File: src/rtl/jesd204b_dl_rx.sv
// JESD204B data link receiver for one lane: CGS/ILAS handshake with config capture,
// then /F/ and /A/ alignment-character restoration with frame/multiframe markers.
module jesd204b_dl_rx #(
    parameter int LANE_DATA_WIDTH = 32,
    parameter int OCTETS_PER_FR   = 5,
    parameter int FRAMES_PER_MF   = 4
) (
    input  logic                         clk,
    input  logic                         reset,
    input  logic                         scramble_enable,
    input  logic [LANE_DATA_WIDTH-1:0]   in,
    input  logic [LANE_DATA_WIDTH/8-1:0] ctrl_in,
    output logic                         sync_request,
    output logic                         link_up,
    output logic [LANE_DATA_WIDTH-1:0]   out,
    output logic                         out_valid,
    output logic [LANE_DATA_WIDTH/8-1:0] eof_out,
    output logic [LANE_DATA_WIDTH/8-1:0] eom_out,
    output logic [111:0]                 config_out,
    output logic                         ilas_error,
    output logic [7:0]                   unexpected_k_count
);
    localparam int NUM_OCT = LANE_DATA_WIDTH / 8;
    localparam int MF_OCT  = OCTETS_PER_FR * FRAMES_PER_MF;
    localparam int PW      = $clog2(MF_OCT) + 1;
    localparam logic [PW-1:0] LAST_OCT  = PW'(MF_OCT - 1);
    localparam logic [PW-1:0] LAST_WORD = PW'(MF_OCT - NUM_OCT);
    localparam logic [PW-1:0] FR_LEN    = PW'(OCTETS_PER_FR);
    localparam logic [7:0] K_K = 8'hBC;
    localparam logic [7:0] K_R = 8'h1C;
    localparam logic [7:0] K_A = 8'h7C;
    localparam logic [7:0] K_Q = 8'h9C;
    localparam logic [7:0] K_F = 8'hFC;

    typedef enum logic [1:0] {ST_CGS, ST_CGS_WAIT, ST_ILAS, ST_DATA} state_t;

    state_t                     state, state_nxt;
    logic [2:0]                 k_cnt, k_cnt_nxt;
    logic [PW-1:0]              pos, pos_nxt;
    logic [1:0]                 mf, mf_nxt;
    logic [7:0]                 prev, prev_nxt;
    logic [111:0]               stage, stage_nxt, config_nxt;
    logic [LANE_DATA_WIDTH-1:0] out_nxt;
    logic                       out_valid_nxt, ilas_error_nxt;
    logic [NUM_OCT-1:0]         eof_nxt, eom_nxt;
    logic [7:0]                 ukc_nxt;

    logic                       is_k_word, is_r_word, ilas_ok, legal;
    logic [PW-1:0]              oct_pos [NUM_OCT];
    logic [NUM_OCT-1:0]         eof_flag, eom_flag;
    logic [7:0]                 prev_c, octet;
    logic [2:0]                 bad_cnt;
    logic [8:0]                 ukc_sum;

    // Next-state and next-output logic; pos is kept at 0 outside ILAS/DATA so the
    // /R/ word seen in CGS_WAIT is checked as octets 0..3 of multiframe 0.
    always_comb begin
        state_nxt      = state;
        k_cnt_nxt      = k_cnt;
        pos_nxt        = pos;
        mf_nxt         = mf;
        prev_nxt       = prev;
        stage_nxt      = stage;
        config_nxt     = config_out;
        out_nxt        = '0;
        out_valid_nxt  = 1'b0;
        eof_nxt        = '0;
        eom_nxt        = '0;
        ilas_error_nxt = 1'b0;
        ukc_nxt        = unexpected_k_count;
        prev_c         = prev;
        octet          = '0;
        legal          = 1'b0;
        bad_cnt        = '0;
        ukc_sum        = '0;
        ilas_ok        = 1'b1;
        eof_flag       = '0;
        eom_flag       = '0;

        is_k_word = (in == {NUM_OCT{K_K}}) && (&ctrl_in);
        is_r_word = ctrl_in[0] && (in[7:0] == K_R);

        for (int i = 0; i < NUM_OCT; i++) begin
            oct_pos[i]  = pos + PW'(i);
            eof_flag[i] = (((oct_pos[i] + PW'(1)) % FR_LEN) == '0);
            eom_flag[i] = (oct_pos[i] == LAST_OCT);
            if (oct_pos[i] == '0) begin
                if (!(ctrl_in[i] && in[8*i +: 8] == K_R)) ilas_ok = 1'b0;
            end else if (oct_pos[i] == LAST_OCT) begin
                if (!(ctrl_in[i] && in[8*i +: 8] == K_A)) ilas_ok = 1'b0;
            end else if (mf == 2'd1 && oct_pos[i] == PW'(1)) begin
                if (!(ctrl_in[i] && in[8*i +: 8] == K_Q)) ilas_ok = 1'b0;
            end else if (ctrl_in[i]) begin
                ilas_ok = 1'b0;
            end
        end

        case (state)
            ST_CGS: begin
                if (!is_k_word) begin
                    k_cnt_nxt = '0;
                end else if (k_cnt == 3'd3) begin
                    k_cnt_nxt = '0;
                    state_nxt = ST_CGS_WAIT;
                end else begin
                    k_cnt_nxt = k_cnt + 3'd1;
                end
            end
            ST_CGS_WAIT: begin
                if (is_k_word) begin
                    state_nxt = ST_CGS_WAIT;
                end else if (is_r_word && ilas_ok) begin
                    state_nxt = ST_ILAS;
                    pos_nxt   = PW'(NUM_OCT);
                    mf_nxt    = '0;
                end else begin
                    ilas_error_nxt = is_r_word;
                    state_nxt      = ST_CGS;
                end
            end
            ST_ILAS: begin
                for (int c = 0; c < 14; c++) begin
                    for (int i = 0; i < NUM_OCT; i++) begin
                        if (mf == 2'd1 && oct_pos[i] == PW'(c + 2)) stage_nxt[8*c +: 8] = in[8*i +: 8];
                    end
                end
                if (!ilas_ok) begin
                    ilas_error_nxt = 1'b1;
                    state_nxt      = ST_CGS;
                    pos_nxt        = '0;
                    mf_nxt         = '0;
                end else if (pos == LAST_WORD && mf == 2'd3) begin
                    state_nxt  = ST_DATA;
                    config_nxt = stage_nxt;
                    pos_nxt    = '0;
                    mf_nxt     = '0;
                    prev_nxt   = '0;
                end else if (pos == LAST_WORD) begin
                    pos_nxt = '0;
                    mf_nxt  = mf + 2'd1;
                end else begin
                    pos_nxt = pos + PW'(NUM_OCT);
                end
            end
            ST_DATA: begin
                if (is_k_word) begin
                    state_nxt = ST_CGS;
                    pos_nxt   = '0;
                    k_cnt_nxt = '0;
                end else begin
                    // Lanes are walked in order so a frame ending at a lower lane
                    // feeds its restored octet to a later lane in the same word.
                    for (int i = 0; i < NUM_OCT; i++) begin
                        octet = in[8*i +: 8];
                        legal = (octet == K_F && eof_flag[i]) || (octet == K_A && eom_flag[i]);
                        if (ctrl_in[i]) begin
                            if (!legal) bad_cnt = bad_cnt + 3'd1;
                            else if (!scramble_enable) octet = prev_c;
                        end
                        out_nxt[8*i +: 8] = octet;
                        if (eof_flag[i]) prev_c = octet;
                    end
                    out_valid_nxt = 1'b1;
                    eof_nxt       = eof_flag;
                    eom_nxt       = eom_flag;
                    prev_nxt      = prev_c;
                    ukc_sum       = {1'b0, unexpected_k_count} + 9'(bad_cnt);
                    ukc_nxt       = ukc_sum[8] ? 8'hFF : ukc_sum[7:0];
                    pos_nxt       = (pos == LAST_WORD) ? '0 : pos + PW'(NUM_OCT);
                end
            end
            default: state_nxt = ST_CGS;
        endcase
    end

    // State and registered outputs; SYNC~ and link status follow the next state.
    always_ff @(posedge clk) begin
        if (reset) begin
            state              <= ST_CGS;
            k_cnt              <= '0;
            pos                <= '0;
            mf                 <= '0;
            prev               <= '0;
            stage              <= '0;
            config_out         <= '0;
            sync_request       <= 1'b1;
            link_up            <= 1'b0;
            out                <= '0;
            out_valid          <= 1'b0;
            eof_out            <= '0;
            eom_out            <= '0;
            ilas_error         <= 1'b0;
            unexpected_k_count <= '0;
        end else begin
            state              <= state_nxt;
            k_cnt              <= k_cnt_nxt;
            pos                <= pos_nxt;
            mf                 <= mf_nxt;
            prev               <= prev_nxt;
            stage              <= stage_nxt;
            config_out         <= config_nxt;
            sync_request       <= (state_nxt == ST_CGS);
            link_up            <= (state_nxt == ST_DATA);
            out                <= out_nxt;
            out_valid          <= out_valid_nxt;
            eof_out            <= eof_nxt;
            eom_out            <= eom_nxt;
            ilas_error         <= ilas_error_nxt;
            unexpected_k_count <= ukc_nxt;
        end
    end
endmodule

File: config.mk
export PLATFORM = ihp-sg13g2
export DESIGN_NAME = jesd204b_dl_rx
export DESIGN_NICKNAME = d
export VERILOG_FILES = /design/src/rtl/jesd204b_dl_rx.sv
export SDC_FILE = /design/constraint.sdc
export NUM_CORES = 1
export LEC_CHECK = 0
export ABC_CLOCK_PERIOD_IN_PS = 3800
export BUFFER_PORTS_ARGS = -buffer_cell sg13g2_buf_2
export CAP_MARGIN = 5
export CORE_MARGIN = 20
export CORE_UTILIZATION = 35
export CTS_CLUSTER_SIZE = 8
export DETAILED_ROUTE_END_ITERATION = 10
export SLEW_MARGIN = 20
export SYNTH_ARGS = -nofsm -noshare
export SYNTH_HDL_FRONTEND = slang
export SYNTH_SLANG_ARGS = --single-unit
File: constraint.sdc
create_clock -name clk -period 3.8 [get_ports clk]
set_input_delay 0 -clock clk [delete_from_list [all_inputs] [get_ports clk]]
set_output_delay 0 -clock clk [all_outputs]
set_load 0.03 [all_outputs]
==> summary.txt, run 1 <==
CTS
  • Maximum number of buffers from clock root to sink: 3
  • Clock tree root driver cell: sg13g2_buf_16
  • Total clock buffers created by CTS: 47
  • Clock transition time at the flip-flop clock pins of the worst setup and hold paths: 0.02 ns
  • Clock latency reported for the late side of the worst-skew pair: 0.28 ns
  • CTS tree: built
  • Num Clock Sinks: 297
  • Number of H-tree levels: 3

Route
  • Via Count: 20200
  • Routed len/inst: 31.0 um
  • Top Layer Used: Metal5
  • Metal2 wire length: 44100 um
  • Detail-routed via count per cell: 6.26
  • DR DRC count: 0
  • Iteration-0 DRC Markers: 1250
  • Routed Wire Length: 100000 um
  • Number of optimization iterations in the first detailed-route pass: 5
  • Number of nets with antenna violations after routing: 0
  • Metal4 WL post-DR: 6480 um
  • Wire length on Metal3: 48900 um

Timing
  • Final max-slew violation count: 0
  • Hold violation count in the final report: 0
  • Final total negative setup slack: 0 ns
  • Unrepaired setup endpoints after global routing: false
  • Post-layout min period: 2.98 ns
  • Final hold slack: 0.0611 ns
  • Smallest setup slack after layout: 0.825 ns
  • Timing-limited maximum frequency: 336 MHz
  • Maximum clock skew at final layout: 0.00952 ns
  • Final setup fails: 0
  • Tightest slew margin relative to the limit: 68.3%
  • Worst slew pin tran: 0.795 ns
  • Period Utilization, post-route: 78.3%
  • Max-fanout violation count: 0

Floorplanning
  • Vertical die dimension: 360 um
  • I/O pin total: 203
  • Width of the die: 360 um
  • Initial core utilization: 35.4%
  • Core Rows: 84
  • Tap cell count: 0
  • Overall die area: 0.130 sq mm
  • Placeable core region: 0.102 sq mm

Worst setup path
  • Largest fanout on the critical path: 8
  • Launch point of the critical path: pos[3]
  • Logic depth of the worst register-to-register path: 15
  • Capture instance of the worst register-to-register path: config_out[98]
  • Family with the most delay on the worst path: simple AND/OR/NAND/NOR gates
  • Data required time of the critical path: 3.96 ns
  • Sequence of cells on the critical path: buf_1 > buf_1 > nand4_1 > or4_1 > nor4_1 > o21ai_1 > a221oi_1 > nand4_1 > or2_1 > buf_1 > buf_1 > buf_1 > buf_1 > nand2_1 > a21oi_1
  • CP Data Arrival Time: 3.13 ns
  • Combined buffer and inverter count along the critical path: 6
  • Start-to-end type of the worst setup path: reg2reg
  • Most used cell, CP: sg13g2_buf_1
  • Setup crit start kind: register
  • Flop2flop setup slack: 0.82 ns
  • Crit-path slowest cell: sg13g2_nand4_1
  • Sort of element at the end of the critical path: register
  • FF-to-FF Start: pos[3]
  • Max stage delay on crit path: 0.30 ns

Logic synthesis
  • Main combinational cell family by area after synthesis: simple AND/OR/NAND/NOR gates
  • Synth cell types: 38
  • Warnings, synthesis: 1
  • Share of the synthesized area in compound gates (AO/OA/AOI/OAI): 18.8%
  • Post-synthesis sequential area ratio: 40.5%
  • Top post-synthesis cells by area: sg13g2_dfrbpq_1, sg13g2_nand2_1, sg13g2_a21oi_1, sg13g2_o21ai_1, sg13g2_buf_1
  • Cell count after synthesis: 2669
  • Synthesized cell area: 0.0359 sq mm
  • XOR/XNOR Fraction of Synth Area: 0.162%
  • Leading area contributor after synthesis: sg13g2_dfrbpq_1
  • Per-instance average area after synthesis: 13.4 sq um
  • Area share of the leading cell type in the synthesized netlist: 40.5%
  • Simple-gate portion of the synthesized area: 27.6%
  • Fraction of synthesized area in multiplexers: 3.34%
  • Number of register bits inferred by synthesis: 297

Hold path
  • Hold path startpoint: in[16]
  • Worst-case hold path end point: out[16]
  • Worst hold path cell count: 3
  • Hold Path Class: in2reg

Power
  • Clock share of power: 39.4%
  • Static leakage: 3890 nW
  • Tot Pwr: 7.38 mW
  • Total power divided by cell area: 178 mW/mm^2
  • Seq pwr share: 57.3%
  • Sw Ratio: 16.1%
  • Cell-internal power: 6.19 mW
  • Power dissipated by switching net loads: 1.19 mW
  • Comb power frac: 3.2%
  • Maximum VDD drop: 4130 uV

Final layout
  • Area overhead of the layout relative to synthesis: 15.4%
  • # fillers: 6571
  • Final standard cell area without fillers: 0.0414 sq mm
  • Final std cells w/o fill: 3228
  • Layout net count: 3264
  • Final Util: 40.8%
  • Share of layout cells above drive strength 1: 8.49%

Placed design
  • Cell area reported after detailed placement: 0.0391 sq mm
  • Placed cell count: 3172
  • Minimum setup slack after placement: 0.910 ns
  • Routability cong.: 0.551
  • Post-detailed-placement half-perimeter wirelength: 79800 um
  • Count of input and output buffers: 202

GRT
  • Antenna violations before repair: 0
  • Via count of the first global-routing pass: 19600
  • Total GRT Usage: 9.82%
  • First-pass GRT wire length: 147000 um
  • Largest net degree at the start of global routing: 9
  • Overflow after GRT: 0

Status
  • Outcome: complete, no violations

Job
  • Number of max-cap violations: 0
-- worst reg2reg max path, delay by kind of cell (launching register included) --
family / cells / stage delay, ns
and+or+nand+nor: 6 / 1.24
buffers and inverters: 6 / 1.02
AOI/OAI and AO/OA: 3 / 0.34
DFF: 1 / 0.27
-- worst max-delay path by stage --
stage          cells past startpoint                    end
2_1_floorplan                     16  unexpected_k_count[6]
3_3_place_gp                      12  unexpected_k_count[6]
3_5_place_dp                      15         config_out[98]
4_1_cts                           15         config_out[98]
5_1_grt                           12  unexpected_k_count[6]
6_report                          15         config_out[98]
-- synth_stat cells, drive strengths merged --
cell type	instances
and2	82
and4	5
a22oi	13
nand2	690
nand3	48
buf	333
or4	1
dfrbpq	297
a21o	6
nand4	16
a21oi	441
or2	10
nand3b	5
nor2	183
xnor2	2
tiehi	1
nor2b	35
mux2	66
nand2b	37
nor3	83
a221oi	63
o21ai	175
xor2	2
nor4	27
and3	9
inv	31
or3	8
-- metal layers --
metal / track usage (%) / up-vias
Metal1: - / 9991
Metal2: 21.8 / 9275
Metal3: 17.4 / 898
Metal4: 0.298 / 58
Metal5: 0.125 / -
-- cells in the final DEF, fill, tap and decap left out, types with 10 or more instances in the layout --
| master | Yosys | final |
|---|---|---|
| sg13g2_nand4_1 | 16 | 16 |
| sg13g2_nor2_1 | 179 | 179 |
| sg13g2_a22oi_1 | 13 | 13 |
| sg13g2_or2_1 | 10 | 10 |
| sg13g2_nor3_1 | 80 | 80 |
| sg13g2_and2_1 | 82 | 82 |
| sg13g2_buf_16 | 1 | 50 |
| sg13g2_a21oi_1 | 439 | 439 |
| sg13g2_mux2_1 | 66 | 66 |
| sg13g2_nand3_1 | 48 | 48 |
| sg13g2_nand2_1 | 690 | 690 |
| sg13g2_tiehi | 1 | 297 |
| sg13g2_buf_1 | 187 | 331 |
| sg13g2_dfrbpq_1 | 297 | 297 |
| sg13g2_nor4_1 | 24 | 24 |
| sg13g2_a221oi_1 | 63 | 63 |
| sg13g2_inv_1 | 30 | 31 |
| sg13g2_buf_2 | 91 | 208 |
| sg13g2_nand2b_1 | 37 | 37 |
| sg13g2_nor2b_1 | 34 | 34 |
| sg13g2_o21ai_1 | 175 | 175 |
-- sequential cells by signal, indices dropped and copies added, names as in the netlist, 2 cells and up --
signal / count
eom_out: 4
k_cnt: 3
stage: 112
state: 2
prev: 8
unexpected_k_count: 8
config_out: 112
pos: 6
mf: 2
eof_out: 4
out: 32
-- power groups by stage --
stage	clock, mW	combinational, mW	sequential, mW
2_1_floorplan	0	0.127	4.27
3_3_place_gp	0	0.227	4.27
3_5_place_dp	0	0.226	4.27
4_1_cts	2.94	0.229	4.23
5_1_grt	3.06	0.260	4.23
6_report	2.91	0.240	4.23
-- layout make-up --
type,count,area [sq um],area share (%)
diodes,1,5.44,0.0131
clock buffers,50,2270,5.47
clock inverters,1,5.44,0.0131
inverters,31,171,0.412
multi-input cells,2007,17900,43.2
flip-flops and latches,297,14500,35.1
tie cells,297,2160,5.20
repair buffers,544,4370,10.5
-- kinds of logic after synthesis --
kind of cell,after synthesis
flops,297
simple gates,1239
other cells,1
xor+xnor,4
mux,66
compound gates,698
buf+inv,364
-- what timing repair did --
item                      CTS  global route
setup buffers               0             0
hold endpoints to repair    9             0
hold buffers                4             0
gates resized for setup     0             0
No activity file was read; power rests on OpenSTA's default activity.
==> run 2: changes to the inputs <==
ABC_CLOCK_PERIOD_IN_PS = 2450   (was 3800)
clock period = 2.45 ns   (was 3.8 ns; I/O delays follow)
==> run 2 against run 1 <==
  * Clock power grew 56%
  * Total power increased by 56%
  * Clock skew up 0.010 ns
  * First-iteration DRC count rose by 31%
  * Clock-buffer cell count unchanged
  * Combinational power increased by 55%
  * Highest routed layer unchanged
==> summary.txt, run 2 (synthesized netlist as in run 1, its figures left out) <==
Final layout
  • FF/Latch Area: 0.0146 sq mm (about the same)
  • Commonest cells after routing, fill and taps aside: sg13g2_nand2_1, sg13g2_a21oi_1, sg13g2_buf_1
  • Final std cells w/o fill: 3314 (+2.7%)
  • # fillers: 6554 (-0.26%)
  • Most common library cell in the layout ignoring fill and taps: sg13g2_nand2_1
  • Share of layout cells above drive strength 1: 9.38% (+0.89 points)
  • Final standard cell area without fillers: 0.0423 sq mm (+2.1%)
  • Multi-input gate area in the final layout: 0.0179 sq mm (+0.10%)
  • Final Util: 41.7% (+0.85 points)
  • Layout net count: 3351 (+2.7%)
  • Area overhead of the layout relative to synthesis: 17.8%
  • Antenna Diode Count: 0 (-1)
  • Biggest registers after layout: config_out: 112 flops, stage: 112 flops, out: 32 flops

Route
  • Routed Wire Length: 101000 um (+0.90%)
  • Wire length on Metal3: 48700 um (-0.28%)
  • Detail-routed via count per cell: 6.16 (-1.7%)
  • Number of nets with antenna violations after routing: 0 (unchanged)
  • Metal2 wire length: 46000 um (+4.3%)
  • DR DRC count: 0 (unchanged)
  • Routed len/inst: 30.5 um (-1.7%)
  • Number of optimization iterations in the first detailed-route pass: 5 (unchanged)
  • Via Count: 20400 (+0.88%)
  • Iteration-0 DRC Markers: 1632 (+31%)
  • Metal4 WL post-DR: 5810 um (-10%)

Placed design
  • Cell area reported after detailed placement: 0.0399 sq mm (+2.1%)
  • Placed cell count: 3256 (+2.6%)
  • Minimum setup slack after placement: 0.0526 ns (-0.857 ns)
  • Post-detailed-placement half-perimeter wirelength: 80600 um (+1.1%)
  • Count of input and output buffers: 202 (unchanged)
  • Routability cong.: 0.556 (+0.98%)

Hold path
  • Hold Path Class: in2reg
  • Worst-case hold path end point: stage[18]
  • Worst hold path cell count: 5 (+2)
  • Hold path startpoint: in[26]

Floorplanning
  • Width of the die: 360 um (unchanged)
  • Tap cell count: 0 (unchanged)
  • Vertical die dimension: 360 um (unchanged)
  • Overall die area: 0.130 sq mm (unchanged)
  • Placeable core region: 0.102 sq mm (unchanged)
  • I/O pin total: 203 (unchanged)
  • Core Rows: 84 (unchanged)
  • Initial core utilization: 35.4% (unchanged)

GRT
  • Via count of the first global-routing pass: 19800 (+1.0%)
  • First-pass GRT wire length: 148000 um (+0.95%)
  • Overflow after GRT: 0 (unchanged)
  • Largest net degree at the start of global routing: 9 (unchanged)
  • Antenna violations before repair: 0 (unchanged)
  • Total GRT Usage: 9.90% (+0.079 points)

CTS
  • Number of H-tree levels: 3 (unchanged)
  • Clock tree root driver cell: sg13g2_buf_16
  • CTS tree: built
  • Maximum number of buffers from clock root to sink: 3 (unchanged)
  • Total clock buffers created by CTS: 47 (unchanged)
  • Clock latency reported for the late side of the worst-skew pair: 0.29 ns (about the same)
  • Clock transition time at the flip-flop clock pins of the worst setup and hold paths: 0.02 ns (about the same)
  • Num Clock Sinks: 297 (unchanged)

Worst setup path
  • Sort of element at the end of the critical path: register
  • Logic depth of the worst register-to-register path: 13 (-2)
  • Setup crit start kind: input port
  • CP Data Arrival Time: 2.53 ns (-0.60 ns)
  • Start-to-end type of the worst setup path: in2reg
  • Capture instance of the worst register-to-register path: config_out[71]
  • Data required time of the critical path: 2.62 ns (-1.34 ns)
  • FF-to-FF Start: pos[5]
  • Largest fanout on the critical path: 8 (unchanged)
  • Flop2flop setup slack: 0.10 ns (-0.72 ns)

Timing
  • Tightest slew margin relative to the limit: 82.5% (+14 points)
  • Maximum clock skew at final layout: 0.0198 ns (+0.0103 ns)
  • Final total negative setup slack: 0 ns (unchanged)
  • Smallest setup slack after layout: 0.0883 ns (-0.736 ns)
  • Hold violation count in the final report: 0 (unchanged)
  • Timing-limited maximum frequency: 423 MHz
  • Period Utilization, post-route: 96.4%
  • Final setup fails: 0 (unchanged)
  • Max-fanout violation count: 0 (unchanged)
  • Final max-slew violation count: 0 (unchanged)
  • Worst slew pin tran: 0.440 ns (-0.355 ns)
  • Post-layout min period: 2.36 ns
  • Final hold slack: 0.0934 ns (+0.0323 ns)
  • Unrepaired setup endpoints after global routing: false

Power
  • Tot Pwr: 11.5 mW (+56%)
  • Static leakage: 3850 nW (-1.1%)
  • Maximum VDD drop: 10100 uV (+140%)
  • Total power divided by cell area: 272 mW/mm^2 (+52%)

Status
  • Outcome: complete, no violations

Job
  • Number of max-cap violations: 0 (unchanged)
run 2: cell count changes in the layout (fill, tap and decap cells not counted), sizes merged:
cell         before  now
buf             590  676
antennanp         1    0
dlygate4sd3       4    5
run 2: worst max-delay path, cell delays in order:
cell and delay (ns):
sg13g2_dlygate4sd3_1 0.37, sg13g2_buf_2 0.16, sg13g2_nand2b_1 0.19, sg13g2_nor4_2 0.26, sg13g2_and4_1 0.21, sg13g2_o21ai_1 0.08
sg13g2_a221oi_1 0.21, sg13g2_nand4_1 0.24, sg13g2_or2_1 0.23, sg13g2_buf_2 0.17, sg13g2_buf_2 0.11, sg13g2_buf_1 0.14
sg13g2_nand2_1 0.08, sg13g2_a21oi_1 0.07
run 2: report_power, final:
| part | total, mW | internal [mW] | switching, mW |
|---|---|---|---|
| sequential | 6.57 | 6.57 | 0.0000000000000608 |
| clock | 4.55 | 2.97 | 1.57 |
| combinational | 0.371 | 0.0691 | 0.302 |
| total | 11.5 | 9.60 | 1.88 |
run 2: what timing repair did:
item,in CTS,in global routing
setup buffers,0,2
hold endpoints to repair,8,1
resized for setup,0,5
endpoints found under the setup margin,0,53
hold buffers,4,1
run 2: worst max path at each step:
stage,slack [ns],start,cells after the start,to
floorplan,0.39,pos[4],16,unexpected_k_count[6]
CTS,0.06,pos[5],14,config_out[37]
finish,0.09,in[16],14,config_out[71]
detailed placement,0.05,pos[5],14,config_out[37]
global route,0.004,pos[4],11,mf[1]
global placement,0.16,in[4],10,eof_out[0]
run 2: routing by layer:
layer   share of wire [%]  track usage [%]
Metal5               0.56           0.0911
Metal4                5.7            0.217
Metal3                 48             17.3
Metal2                 45             22.5
run 2: cell type report:
type / instances / share of cell area, %
repair buffers: 631 / 12.3
multi-input cells: 2007 / 42.4
flip-flops and latches: 297 / 34.4
clock buffers: 50 / 5.36
tie cells: 297 / 5.10
inverters: 31 / 0.403
clock inverters: 1 / 0.0129
==> run 3: changes to the inputs <==
CELL_PAD_IN_SITES_DETAIL_PLACEMENT = 0   (was unset)
CELL_PAD_IN_SITES_GLOBAL_PLACEMENT = 1   (was unset)
CORE_MARGIN = unset   (was 20)
GPL_ROUTABILITY_DRIVEN = 0   (was unset)
PLACE_DENSITY_LB_ADDON = 0.1   (was unset)
==> run 3 against run 2 <==
  * Via count down 1.2%
  * Cell count down 0.12%
  * Highest routed layer unchanged
  * Wire length up 6.2%
  * First-iteration DRC count down 28%
  * Sequential share of layout area down 0.12 points
  * Fmax up 2.5%
  * Critical path depth up 1
  * Critical endpoint is now config_out[21]
  * Hold slack worse by 0.035 ns
  * Sequential power about the same
==> summary.txt, run 3 (synthesized netlist as in run 1, its figures left out) <==
Worst setup path
  • CP Data Arrival Time: 2.46 ns (-0.07 ns)
  • Data required time of the critical path: 2.60 ns (-0.02 ns)
  • Combined buffer and inverter count along the critical path: 6 (+1)
  • Family with the most delay on the worst path: buffers and inverters
  • Logic depth of the worst register-to-register path: 15 (+2)
  • Capture instance of the worst register-to-register path: config_out[21]
  • Max stage delay on crit path: 0.28 ns (-0.09 ns)
  • FF-to-FF Start: pos[0]
  • Flop2flop setup slack: 0.14 ns (+0.04 ns)
  • Start-to-end type of the worst setup path: reg2reg
  • Setup crit start kind: register
  • Sequence of cells on the critical path: buf_2 > nand3b_1 > nor3_2 > buf_1 > nor2_1 > o21ai_1 > a221oi_1 > nand4_1 > buf_4 > or2_1 > buf_8 > buf_4 > buf_2 > nand2_1 > a21oi_1
  • Largest fanout on the critical path: 8 (unchanged)
  • Sort of element at the end of the critical path: register
  • Crit-path slowest cell: sg13g2_dfrbpq_1

Timing
  • Tightest slew margin relative to the limit: 76.1% (-6.4 points)
  • Maximum clock skew at final layout: 0.0103 ns (-0.00953 ns)
  • Post-layout min period: 2.31 ns (-0.0567 ns)
  • Worst slew pin tran: 0.600 ns (+0.160 ns)
  • Final total negative setup slack: 0 ns (unchanged)
  • Final hold slack: 0.0579 ns (-0.0355 ns)
  • Final max-slew violation count: 0 (unchanged)
  • Hold violation count in the final report: 0 (unchanged)
  • Final setup fails: 0 (unchanged)
  • Max-fanout violation count: 0 (unchanged)
  • Timing-limited maximum frequency: 434 MHz (+2.5%)
  • Period Utilization, post-route: 94.1% (-2.3 points)

Final layout
  • Share of layout cells above drive strength 1: 10.4% (+1.0 points)
  • Most common library cell in the layout ignoring fill and taps: sg13g2_nand2_1
  • Biggest registers after layout: config_out: 112 flops, stage: 112 flops, out: 32 flops
  • Commonest cells after routing, fill and taps aside: sg13g2_nand2_1, sg13g2_a21oi_1, sg13g2_buf_1
  • Antenna Diode Count: 0 (unchanged)
  • Area overhead of the layout relative to synthesis: 18.2%
  • Final standard cell area without fillers: 0.0424 sq mm (+0.35%)
  • Layout net count: 3347 (-0.12%)

Power
  • Static leakage: 3820 nW (-0.69%)
  • Sw Ratio: 16.4% (+0.056 points)
  • Seq pwr share: 57.1% (about the same)
  • Clock share of power: 39.4% (-0.2 points)
  • Cell-internal power: 9.61 mW (about the same)
  • Total power divided by cell area: 271 mW/mm^2 (-0.28%)
  • Maximum VDD drop: 20700 uV (+110%)
  • Power dissipated by switching net loads: 1.88 mW (+0.42%)
  • Comb power frac: 3.5% (+0.3 points)

Hold path
  • Worst-case hold path end point: out[2]
  • Hold Path Class: in2reg
  • Hold path startpoint: in[2]
  • Worst hold path cell count: 3 (-2)

Route
  • Iteration-0 DRC Markers: 1170 (-28%)
  • DR DRC count: 0 (unchanged)
  • Number of optimization iterations in the first detailed-route pass: 5 (unchanged)
  • Number of nets with antenna violations after routing: 0 (unchanged)
  • Routed len/inst: 32.4 um (+6.4%)
  • Routed Wire Length: 107000 um (+6.2%)
  • Via Count: 20200 (-1.2%)
  • Detail-routed via count per cell: 6.09 (-1.1%)

Floorplanning
  • Width of the die: 355 um (-1.4%)
  • Core Rows: 84 (unchanged)
  • Tap cell count: 0 (unchanged)
  • Initial core utilization: 35.4% (unchanged)
  • Placeable core region: 0.102 sq mm (unchanged)
  • Overall die area: 0.126 sq mm (-2.8%)
  • I/O pin total: 203 (unchanged)
  • Vertical die dimension: 355 um (-1.4%)

CTS
  • Clock transition time at the flip-flop clock pins of the worst setup and hold paths: 0.03 ns (about the same)
  • Clock tree root driver cell: sg13g2_buf_16
  • Total clock buffers created by CTS: 47 (unchanged)
  • Clock latency reported for the late side of the worst-skew pair: 0.29 ns (about the same)
  • Maximum number of buffers from clock root to sink: 3 (unchanged)
  • CTS tree: built
  • Number of H-tree levels: 3 (unchanged)
  • Num Clock Sinks: 297 (unchanged)

Job
  • Number of max-cap violations: 0 (unchanged)

Placed design
  • Cell area reported after detailed placement: 0.0400 sq mm (+0.36%)
  • Post-detailed-placement half-perimeter wirelength: 85100 um (+5.5%)
  • Count of input and output buffers: 202 (unchanged)

GRT
  • Total GRT Usage: 10.8% (+0.94 points)
  • First-pass GRT wire length: 155000 um (+4.3%)
  • Via count of the first global-routing pass: 19900 (+0.40%)
  • Overflow after GRT: 0 (unchanged)
  • Antenna violations before repair: 0 (unchanged)
  • Largest net degree at the start of global routing: 9 (unchanged)

Status
  • Outcome: complete, no violations
[run 3: cell types whose count changed in the layout (fill, tap and decap cells not counted), sizes merged]
cell and delta:
buf -3, dlygate4sd3 -1
[run 3: layer usage]
layer	GRT usage (%)	up-vias	wire length [um]
Metal1	-	10200	-
Metal2	24.8	9294	51000
Metal3	18.6	675	51200
Metal4	0.573	15	5170
Metal5	0	-	78
[run 3: worst min-delay path, delay by kind of cell]
| family | cells | cell delay (ns) |
|---|---|---|
| buffers and inverters | 1 | 0.15 |
| and+or+nand+nor | 1 | 0.07 |
| AOI/OAI and AO/OA | 1 | 0.07 |
[run 3: worst max-delay path by stage]
stage            from               endpoint  slack (ns)  cells past startpoint
5_1_grt        pos[1]         config_out[54]       -0.01                     14
3_3_place_gp   pos[1]         config_out[55]        0.09                     13
6_report       pos[0]         config_out[21]        0.14                     15
3_5_place_dp   pos[2]         config_out[50]        0.07                     13
2_1_floorplan  pos[4]  unexpected_k_count[6]        0.39                     16
4_1_cts        pos[2]         config_out[50]        0.06                     13
[run 3: cell type report]
| class | instances | area (sq um) |
|---|---|---|
| Clock buffer | 50 | 2270 |
| Multi-Input combinational cell | 2007 | 17900 |
| Inverter | 31 | 171 |
| Timing Repair Buffer | 627 | 5350 |
| Clock inverter | 1 | 5.44 |
| Fill cell | 6647 | 59100 |
| Sequential cell | 297 | 14500 |
| Tie cell | 297 | 2160 |
[run 3: power groups by stage]
stage	Combinational (mW)	Clock (mW)	Sequential (mW)
CTS	0.389	4.59	6.57
floorplan	0.198	0	6.62
global placement	0.386	0	6.62
global route	0.439	4.78	6.56
finish	0.399	4.53	6.57
detailed placement	0.385	0	6.62
[run 3: metrics by stage]
stage               total power [mW]  setup WS (ns)  instances  util, %
global placement                7.01         0.0922       3253     39.4
CTS                             11.5         0.0569       3308     41.8
detailed placement              7.01         0.0747       3253     39.4
global route                    11.8       -0.00996       3310     41.8
floorplan                       6.82          0.394       2965        -
finish                          11.5          0.145       3310     41.8
[run 3: repair_timing]
item                                    in CTS  in global routing
endpoints found under the hold margin        4                  0
setup buffers                                0                  2
hold buffers                                 4                  0
endpoints found under the setup margin       0                134
gates resized for setup                      0                  8
